--- config.mk ---
export PLATFORM = asap7
export DESIGN_NAME = ram_clr
export DESIGN_NICKNAME = d
export VERILOG_FILES = /design/src/rtl/ram_clr.sv
export SDC_FILE = /design/constraint.sdc
export NUM_CORES = 1
export LEC_CHECK = 0
export BUFFER_PORTS_ARGS = -buffer_cell BUFx2_ASAP7_75t_R
export CAP_MARGIN = 20
export CELL_PAD_IN_SITES_DETAIL_PLACEMENT = 0
export CELL_PAD_IN_SITES_GLOBAL_PLACEMENT = 1
export CORE_MARGIN = 1
export CORE_UTILIZATION = 55
export CORNER = WC
export CTS_CLUSTER_SIZE = 40
export DETAILED_ROUTE_END_ITERATION = 12
export GPL_TIMING_DRIVEN = 0
export HOLD_SLACK_MARGIN = 8.0
export PLACE_DENSITY_LB_ADDON = 0.2
export SETUP_SLACK_MARGIN = 50.0
export SLEW_MARGIN = 5
export SYNTH_ARGS = -nofsm -noshare
export SYNTH_HDL_FRONTEND = slang
export SYNTH_SLANG_ARGS = --single-unit
--- constraint.sdc ---
# times in ps, capacitances in fF
create_clock -name clk -period 1300 [get_ports clk]
set_input_delay 260 -clock clk [delete_from_list [all_inputs] [get_ports clk]]
set_output_delay 260 -clock clk [all_outputs]
set_load 2 [all_outputs]
--- src/rtl/ram_clr.sv ---
// rtl/ram_clr.sv - parametrised single-port RAM with registered read and post-reset clear sequencer
module ram_clr #(
    parameter int WIDTH      = 16,
    parameter int ADDR_WIDTH = 6
) (
    input  logic                  clk,
    input  logic                  reset_n,
    input  logic                  load,
    input  logic                  read_en,
    input  logic [ADDR_WIDTH-1:0] address,
    input  logic [WIDTH-1:0]      data_in,
    output logic [WIDTH-1:0]      ram_out,
    output logic                  out_valid,
    output logic                  busy
);

    localparam int DEPTH = 1 << ADDR_WIDTH;

    localparam logic [0:0] ST_CLEAR = 1'b0;
    localparam logic [0:0] ST_READY = 1'b1;

    logic [WIDTH-1:0]      mem [DEPTH];
    logic [0:0]            state;
    logic [ADDR_WIDTH-1:0] clr_addr;

    // The last clear write lands on the all-ones address; no compare against DEPTH is needed.
    logic clr_last;
    assign clr_last = &clr_addr;

    // Memory array: zero fill while clearing, user writes once ready; reset leaves contents alone.
    always_ff @(posedge clk) begin
        if (reset_n) begin
            if (state == ST_CLEAR) begin
                mem[clr_addr] <= '0;
            end else if (load) begin
                mem[address] <= data_in;
            end
        end
    end

    // Control and read port: clear sequencing, busy flag, registered read with write-first bypass.
    always_ff @(posedge clk) begin
        if (!reset_n) begin
            state     <= ST_CLEAR;
            clr_addr  <= '0;
            ram_out   <= '0;
            out_valid <= 1'b0;
            busy      <= 1'b1;
        end else begin
            case (state)
                ST_CLEAR: begin
                    out_valid <= 1'b0;
                    if (clr_last) begin
                        // Stop on the last address so the counter never starts a second pass.
                        state <= ST_READY;
                        busy  <= 1'b0;
                    end else begin
                        clr_addr <= clr_addr + 1'b1;
                    end
                end
                default: begin
                    if (read_en) begin
                        // Same-edge write wins: return the incoming data, not the stale word.
                        ram_out   <= load ? data_in : mem[address];
                        out_valid <= 1'b1;
                    end else begin
                        out_valid <= 1'b0;
                    end
                end
            endcase
        end
    end

endmodule

==> flow_summary.json, run 1 <==
{
  "status": "completed",
  "htreeDepth": 2,
  "yosys.area_share.simple_pct": 24.4,
  "synth_seq_cells": 1049,
  "cts-root-buf": "BUFx8",
  "synthDistinctLibCells": 38,
  "r2r_slack_ps": 566,
  "num_vias": 61903,
  "fin_nets": 5957,
  "grt_max_degree": 24,
  "power_leakage_nw": 10300,
  "start_kind": "primary input",
  "grt_pass1_vias": 48367,
  "gr-total-overflow": 0,
  "highest_layer": "M7",
  "cp_slowest_cell": "BUFx2",
  "cp_common_cell": "BUFx2",
  "tns_ps": 0,
  "synth_adder_area_share_pct": 0,
  "tightest_slew_ps": 180,
  "die_w_um": 38.3,
  "post-dp-hpwl_um": 22000,
  "drv_cap": 0,
  "vdd.ir_drop.worst_v": 0.00116,
  "syn_to_final_growth_pct": 5.20,
  "cts_setup_buffers": 0,
  "netlist_instances": 5832,
  "drt-initial-drc-count": 1919,
  "slowest_delay_ps": 119,
  "switching_power_uw": 387,
  "seqCellArea_sq_um": 306,
  "clock_latency_ps": 171,
  "arrival_ps": 907,
  "synth_comb_area_leader": "simple AND/OR/NAND/NOR gates",
  "tritoncts": "built",
  "hold_viol_final": 0,
  "pwr-share-comb_pct": 11.1,
  "drive_above_1_share_pct": 30.6,
  "drt-wirelength-per-cell_um": 4.90,
  "crit_path_cell_trace": "BUFx2 > INVx1 > AND4x1 > AO21x1 > AND3x2 > BUFx2 > BUFx2 > AND3x1 > AO21x1",
  "yosysSeqAreaShare_pct": 42.2,
  "cts_resized": 0,
  "yosysTopAreaCell": "DFFHQNx1",
  "p_per_area_nw_per_um2": 2040,
  "avgSynthCellArea_sq_um": 0.124,
  "clkTransAtPathRegs_ps": 26,
  "clock_sinks": 1049,
  "power_frac_seq_pct": 51.1,
  "synthArstFlopShare_pct": 0,
  "maxSlewViolCount": 0,
  "intPower_mw": 1.16,
  "synth_common_cells": "1049 x DFFHQNx1, 964 x NAND2x1, 646 x AO21x1, 559 x AND3x1, 505 x INVx1",
  "yosysMostFrequentCell": "DFFHQNx1",
  "yosysWarningCount": 1,
  "io-pin-count": 44,
  "rows": 134,
  "io_buffer_count": 39,
  "synthFlopType": "DFFHQNx1",
  "start_util_pct": 55.3,
  "grt_usage_pct": 24.0,
  "grt_pass1_wl_um": 39300,
  "synth_compound_area_share_pct": 23.9,
  "dieArea_sq_um": 1470,
  "critPathMaxFanout": 10,
  "routedLengthm2_um": 8710,
  "fin_crit_sh_pct": 59.6,
  "multi_input_area_sq_um": 352,
  "m4_length_um": 6460,
  "setup_viol": 0,
  "endpoint_kind": "register",
  "syn-num-nets": 5858,
  "netlist_area_sq_um": 726,
  "via_per_inst": 9.81,
  "whs_ps": 96.9,
  "required_ps": 1432,
  "clockBufferDepth": 3,
  "ctsHoldBuffers": 0,
  "drt_pass1_iterations": 6,
  "numCtsBuffers": 58,
  "dieHeight_um": 38.3,
  "synth_top_area_share_pct": 42.2,
  "synthTopCellsByArea": "DFFHQNx1 42%, NAND2x1 12%, AO21x1 7.8%",
  "synth-xor-area-share_pct": 0.155,
  "min_path_type": "register to register",
  "worstSetupPathType": "primary input to register",
  "switching_share_pct": 24.9,
  "insertedDiodeCount": 0,
  "max_freq_ghz": 1.29,
  "core_sq_um": 1310,
  "m3_length_um": 13200,
  "ant_nets": 0,
  "min_period_ps": 775,
  "route.detailed.drc": 0,
  "rsz0062_at_grt": "false",
  "slew_headroom_pct": 43.9,
  "p_clk_share_pct": 37.8,
  "gp_congestion": 0.769,
  "fill_cells": 7254,
  "totalWireLength_um": 30900,
  "finalClockSkew_ps": 23.5
}
-- metal layers --
| metal | vias up | track usage [%] |
|---|---|---|
| M4 | 1379 | 16.6 |
| M7 | - | 0.476 |
| M6 | 30 | 1.07 |
| M3 | 7539 | 44.0 |
| M5 | 203 | 10.1 |
| M1 | 19776 | - |
| M2 | 32976 | 47.8 |
-- flip-flops by register name, summed over array words and instances, names as in the netlist --
register / count
state: 1
mem: 1024
ram_out: 16
busy: 1
clr_addr: 6
out_valid: 1
-- cells by family (layout without fill, tap and decap cells) --
group	count (synthesis)	in the layout
compound gates	1696	1696
xor+xnor	7	7
buf+inv	1079	1223
flops	1049	1049
simple gates	2001	2001
-- power groups by stage --
stage / registers, mW / logic [mW] / clock network [mW]
after floorplan: 0.819 / 0.118 / 0
final: 0.795 / 0.172 / 0.587
after CTS: 0.795 / 0.164 / 0.576
after detailed placement: 0.821 / 0.163 / 0
after global routing: 0.795 / 0.170 / 0.598
after global placement: 0.821 / 0.163 / 0
-- area by class of cell --
| cell class | instances | area share (%) |
|---|---|---|
| clock buffers | 97 | 3.19 |
| plain buffers | 572 | 6.00 |
| well taps | 336 | 1.28 |
| clock inverters | 8 | 0.101 |
| flip-flops and latches | 1049 | 40.1 |
| inverters | 507 | 2.91 |
| multi-input cells | 3704 | 46.1 |
| repair buffers | 39 | 0.373 |
-- final timing paths --
check,cells past startpoint,start,to
worst max-delay path,9,address[2],mem[48][15]$_DFFE_PP_
worst min-delay path,2,mem[25][14]$_DFFE_PP_,mem[25][14]$_DFFE_PP_
worst max register to register,9,state$_SDFF_PN0_,mem[29][14]$_DFFE_PP_
worst min register to register,2,mem[25][14]$_DFFE_PP_,mem[25][14]$_DFFE_PP_
-- cells in the final DEF (no fill, tap or decap), types with 54 or more instances in the layout --
master / instances
BUFx2: 476
DFFHQNx1: 1049
OA211x2: 484
BUFx3: 112
AND2x2: 56
AND3x1: 559
AO21x1: 646
NAND2x1: 964
OA21x2: 504
BUFx16f: 54
INVx1: 505
OR3x1: 198
NOR2x1: 128
-- per-stage QoR --
step           worst slack (ps)  power [mW]  utilization (%)  instances  instance area, sq um
6_report                    525        1.55             58.1       6312                   763
2_1_floorplan               619       0.937                -       5832                   726
5_1_grt                     560        1.56             58.1       6312                   763
3_5_place_dp                410       0.984             56.2       6207                   738
3_3_place_gp                407       0.983             56.2       6207                   738
4_1_cts                     576        1.53             58.1       6312                   763
-- worst max-delay path: cells and delay by family --
family / cells / cell delay (ps)
AO/OA/AOI/OAI: 2 / 69
buffers and inverters: 4 / 348
AND/OR/NAND/NOR: 3 / 205
Power figures use the tool's default switching activity.
==> run 2: changes to the inputs <==
--- a/config.mk
+++ b/config.mk
@@ -10,7 +10,7 @@
 export CELL_PAD_IN_SITES_DETAIL_PLACEMENT = 0
 export CELL_PAD_IN_SITES_GLOBAL_PLACEMENT = 1
 export CORE_MARGIN = 1
-export CORE_UTILIZATION = 55
+export CORE_UTILIZATION = 46
 export CORNER = WC
 export CTS_CLUSTER_SIZE = 40
 export DETAILED_ROUTE_END_ITERATION = 12
==> constraint.sdc (replaced) <==
# times in ps, capacitances in fF
create_clock -name clk -period 704 [get_ports clk]
set_input_delay 140.8 -clock clk [delete_from_list [all_inputs] [get_ports clk]]
set_output_delay 140.8 -clock clk [all_outputs]
set_load 2 [all_outputs]
==> run 2 against run 1 <==
Against the previous run: via count is 1.1% higher; clock power is 96% higher; design area is 0.62% higher; critical path depth is 1 higher; core utilization is 9.0 points lower; sequential cell count stayed put; combinational power is 84% higher; setup slack worse by 480 ps; final cell count is 0.63% higher; largest cell class unchanged; largest power group unchanged.
==> flow_summary.json, run 2 (synthesis gave the netlist of run 1 again) <==
{
  "core_sq_um": 1560,
  "largestRegisters": "mem: 1024 flops, ram_out: 16 flops, clr_addr: 6 flops",
  "min_path_type": "primary input to register",
  "cts-root-buf": "BUFx8",
  "clock_latency_ps": 173,
  "drt_pass1_iterations": 8,
  "io_buffer_count": 39,
  "m3_length_um": 14300,
  "setup_viol": 0,
  "numCtsBuffers": 60,
  "clkTransAtPathRegs_ps": 26,
  "gp_congestion": 0.720,
  "final_common_cell": "DFFHQNx1",
  "r2r_start": "state$_SDFF_PN0_",
  "grt_max_degree": 24,
  "crit_start": "state$_SDFF_PN0_",
  "final_core_util_pct": 49.2,
  "die_w_um": 41.7,
  "crit_path_cell_trace": "INVx2 > BUFx3 > AND3x1 > OA21x2 > AND3x1 > BUFx3 > BUFx4f > BUFx2 > AND3x1 > AO21x1",
  "grt_pass1_vias": 48398,
  "final_cell_area_sq_um": 768,
  "required_ps": 844,
  "endpoint_kind": "register",
  "num_vias": 62555,
  "gr-total-overflow": 0,
  "ff2ff_path_depth": 10,
  "clockBufferDepth": 3,
  "route.detailed.drc": 0,
  "largest_reg_flops": 1024,
  "dieArea_sq_um": 1740,
  "tritoncts": "built",
  "drv_cap": 0,
  "power_leakage_nw": 10500,
  "worstHoldPathCells": 3,
  "insertedDiodeCount": 0,
  "worstSetupPathType": "register to register",
  "hp-start": "reset_n",
  "rows": 146,
  "drt-initial-drc-count": 1697,
  "min_period_ps": 662,
  "via_per_inst": 9.85,
  "placed_area_sq_um": 739,
  "ant_nets": 0,
  "dieHeight_um": 41.7,
  "tightest_slew_ps": 199,
  "vdd.ir_drop.worst_v": 0.00223,
  "totalWireLength_um": 32900,
  "htreeDepth": 2,
  "finalClockSkew_ps": 20.8,
  "drt-wirelength-per-cell_um": 5.18,
  "clock_sinks": 1049,
  "rsz0062_at_grt": "false",
  "slew_headroom_pct": 37.9,
  "layout_common_cells": "1049 x DFFHQNx1, 964 x NAND2x1, 646 x AO21x1",
  "post-dp-hpwl_um": 23200,
  "p_per_area_nw_per_um2": 3820,
  "regMostFlops": "mem",
  "start_util_pct": 46.4,
  "status": "completed",
  "drive_above_1_share_pct": 30.7,
  "maxSlewViolCount": 0,
  "fill_cells": 8440,
  "grt_usage_pct": 21.6,
  "cp_common_cell": "AND3x1",
  "fin_nets": 5962,
  "fin_crit_sh_pct": 94.1,
  "arrival_ps": 803,
  "slowest_delay_ps": 105,
  "grt_pass1_wl_um": 41500,
  "io-pin-count": 44,
  "max_freq_ghz": 1.51,
  "start_kind": "register",
  "cp_slowest_cell": "DFFHQNx1",
  "critPathMaxFanout": 10,
  "hold_viol_final": 0,
  "routedLengthm2_um": 10200,
  "syn_to_final_growth_pct": 5.86,
  "highest_layer": "M7",
  "m4_length_um": 5980
}
## run 2: cell types whose count changed in the layout (fill, tap and decap cells not counted), moves of 2 or more
cell / change
BUFx16f: +2
BUFx2: -44
AND2x4: +7
INVx3: +5
BUFx10: +6
BUFx4f: +3
AND2x2: -7
INVx5: +2
BUFx3: +32
## run 2: worst max-delay path: cells and delay by family, from the launching register on
kind | cells | cell delay [ps]
buf+inv | 5 | 310
simple gates | 3 | 132
flops | 1 | 105
compound gates | 2 | 66
## run 2: area by class of cell
| type | count | area, sq um | share of cell area (%) |
|---|---|---|---|
| plain buffers | 572 | 46.5 | 6.06 |
| clock buffers | 95 | 25.7 | 3.35 |
| clock inverters | 17 | 1.84 | 0.239 |
| inverters | 507 | 22.2 | 2.89 |
| multi-input cells | 3704 | 352 | 45.8 |
| flip-flops and latches | 1049 | 306 | 39.8 |
| well taps | 366 | 10.7 | 1.39 |
| repair buffers | 42 | 3.06 | 0.399 |
## run 2: worst paths after layout
kind,endpoint,slack (ps)
worst min-delay path,state$_SDFF_PN0_,31
worst max-delay path,mem[20][4]$_DFFE_PP_,42
worst min register to register,mem[23][14]$_DFFE_PP_,97
worst max register to register,mem[20][4]$_DFFE_PP_,42
## run 2: metrics by stage
| step | hold slack (ps) | setup slack, ps | TNS (ps) | std cells | power (mW) |
|---|---|---|---|---|---|
| finish | 30.6 | 41.6 | 0 | 6352 | 2.93 |
| global route | 24.8 | 48.7 | 0 | 6352 | 2.96 |
| CTS | 21.3 | 24.2 | 0 | 6350 | 2.90 |
| detailed placement | 96.0 | -141 | -25157 | 6237 | 1.81 |
| global placement | 95.9 | -141 | -21997 | 6237 | 1.81 |
| floorplan | 94.1 | 142 | 0 | 5832 | 1.72 |
## run 2: metal layers
layer	track usage, %	up-vias
M1	-	19791
M2	44.6	34611
M3	40.3	6817
M4	13.0	1168
M5	8.26	152
M6	1.13	16
M7	0.152	-
## run 2: report_power, final
group          internal [mW]  switching [mW]
Clock                  0.619           0.534
Combinational          0.129           0.180
Sequential              1.44          0.0247
Total                   2.19           0.739
## run 2: what timing repair did
action	in CTS	in global routing
pin swaps	0	0
gates resized for setup	33	23
hold endpoints to repair	1	0
hold buffers	1	0
setup endpoints to repair	307	562
setup buffers	0	2
==> run 3: changes to the inputs <==
--- a/config.mk
+++ b/config.mk
@@ -16,7 +16,7 @@
 export DETAILED_ROUTE_END_ITERATION = 12
 export GPL_TIMING_DRIVEN = 0
 export HOLD_SLACK_MARGIN = 8.0
-export PLACE_DENSITY_LB_ADDON = 0.2
+export PLACE_DENSITY = 0.88
 export SETUP_SLACK_MARGIN = 50.0
 export SLEW_MARGIN = 5
 export SYNTH_ARGS = -nofsm -noshare
==> run 3 against run 2 <==
Against the previous run: combinational power shrank 2%; non-clock buffer count shrank 2; register-to-register slack gained 14 ps; via count is essentially flat; core utilization is essentially flat; final cell count is essentially flat; global-route usage shrank 1.6 points; die area is the same; critical path type is now primary input to register; critical endpoint is now ram_out[6]$_SDFFE_PN0P_; largest power group unchanged.
==> flow_summary.json, run 3 (synthesis gave the netlist of run 1 again) <==
{
  "ctsHoldBuffers": 0,
  "largestRegisters": "mem: 1024 flops, ram_out: 16 flops, clr_addr: 6 flops",
  "multi_input_area_sq_um": 352,
  "dp.cells": 6237,
  "start_kind": "primary input",
  "p_per_area_nw_per_um2": 3810,
  "drv_cap": 0,
  "tightest_slew_ps": 188,
  "core_sq_um": 1560,
  "max_freq_ghz": 1.51,
  "use_m4_pct": 12.8,
  "die_w_um": 41.7,
  "seqCellArea_sq_um": 306,
  "rows": 146,
  "gr-total-overflow": 0,
  "via_per_inst": 9.85,
  "io-pin-count": 44,
  "syn_to_final_growth_pct": 5.82,
  "drt-initial-drc-count": 1989,
  "fin_cells": 6348,
  "maxSlewViolCount": 0,
  "totalWireLength_um": 30500,
  "dieArea_sq_um": 1740,
  "worstSetupPathType": "primary input to register",
  "clockBufferDepth": 3,
  "r2r_slack_ps": 56,
  "power_leakage_nw": 10400,
  "grt_max_degree": 24,
  "finalClockSkew_ps": 20.7,
  "tns_ps": 0,
  "min_path_type": "primary input to register",
  "final_core_util_pct": 49.1,
  "io_buffer_count": 39,
  "fin_nets": 5958,
  "largest_reg_flops": 1024,
  "pre_cts_slack_ps": -120,
  "arrival_ps": 811,
  "ant_nets": 0,
  "required_ps": 852,
  "layout_setup_ws_ps": 41.6,
  "critPathMaxFanout": 10,
  "grt-busiest-layer": "M2",
  "grt_util_m2_pct": 40.2,
  "whs_ps": 15.1,
  "grt_usage_pct": 20.0,
  "drive_above_1_share_pct": 30.6,
  "hold_viol_final": 0,
  "layout_common_cells": "1049 x DFFHQNx1, 964 x NAND2x1, 646 x AO21x1",
  "min_period_ps": 662,
  "setup_viol": 0,
  "slew_headroom_pct": 41.1,
  "status": "completed",
  "post-dp-hpwl_um": 21600,
  "drt_pass1_iterations": 8,
  "dieHeight_um": 41.7,
  "cts-root-buf": "BUFx8",
  "rsz0062_at_grt": "false",
  "endpoint_kind": "register",
  "num_vias": 62522,
  "clock_latency_ps": 171,
  "route.detailed.drc": 0,
  "grt_pass1_wl_um": 39200,
  "fin_crit_sh_pct": 94.1,
  "htreeDepth": 2,
  "numCtsBuffers": 58,
  "start_util_pct": 46.4,
  "vdd.ir_drop.worst_v": 0.00256,
  "grt_pass1_vias": 49584,
  "regMostFlops": "mem",
  "fill_cells": 7836,
  "drt-wirelength-per-cell_um": 4.81,
  "insertedDiodeCount": 0,
  "gp_congestion": 0.759,
  "clock_sinks": 1049,
  "tritoncts": "built",
  "clkTransAtPathRegs_ps": 25,
  "final_common_cell": "DFFHQNx1",
  "use_m3_pct": 37.1
}
run 3: changes by cell type in the layout (fill, tap and decap cells not counted), moves of 2 or more:
cell    delta
BUFx2     +10
BUFx3     -10
AND2x2     -2
AND2x4     +2
BUFx10     +2
INVx6      -2
INVx8      -2
run 3: area by class of cell:
type,instances,area share [%]
Buffer,572,6.01
Clock buffer,100,3.50
Clock inverter,10,0.103
Inverter,507,2.89
Multi-Input combinational cell,3704,45.9
Sequential cell,1049,39.8
Tap cell,366,1.39
Timing Repair Buffer,40,0.380
run 3: power breakdown:
part	leakage [nW]	total, mW	internal, mW	switching, mW
Sequential	3090	1.47	1.44	0.0251
Clock	589	1.15	0.637	0.513
Combinational	6760	0.311	0.129	0.175
run 3: path summary, 6_finish.rpt:
path | cells after the start | start | endpoint
max | 10 | address[0] | ram_out[6]$_SDFFE_PN0P_
min | 2 | read_en | out_valid$_SDFF_PN0_
max reg2reg | 10 | state$_SDFF_PN0_ | mem[56][6]$_DFFE_PP_
min reg2reg | 2 | mem[18][8]$_DFFE_PP_ | mem[18][8]$_DFFE_PP_
run 3: routing by layer:
| layer | wire length (um) | share of wire, % |
|---|---|---|
| M6 | 175 | 0.57 |
| M7 | 21 | 0.069 |
| M4 | 6470 | 21 |
| M3 | 13000 | 43 |
| M5 | 2410 | 7.9 |
| M2 | 8420 | 28 |
run 3: per-stage QoR:
stage / cell area, sq um / power (mW)
floorplan: 726 / 1.72
global placement: 739 / 1.81
detailed placement: 739 / 1.81
CTS: 767 / 2.89
global route: 768 / 2.94
finish: 768 / 2.93
run 3: critical path, stage by stage:
cell and delay [ps]:
BUFx2 30, INVx1 89, BUFx2 105, BUFx2 111, AO21x1 54, AOI211x1 36
OA21x2 57, OR3x1 59, AO33x2 74, OA21x2 41
run 3: timing repair:
action | 4_1_cts | 5_1_grt
hold endpoints to repair | 0 | 0
endpoints found under the setup margin | 184 | 454
resized for setup | 25 | 12
setup buffers | 0 | 1
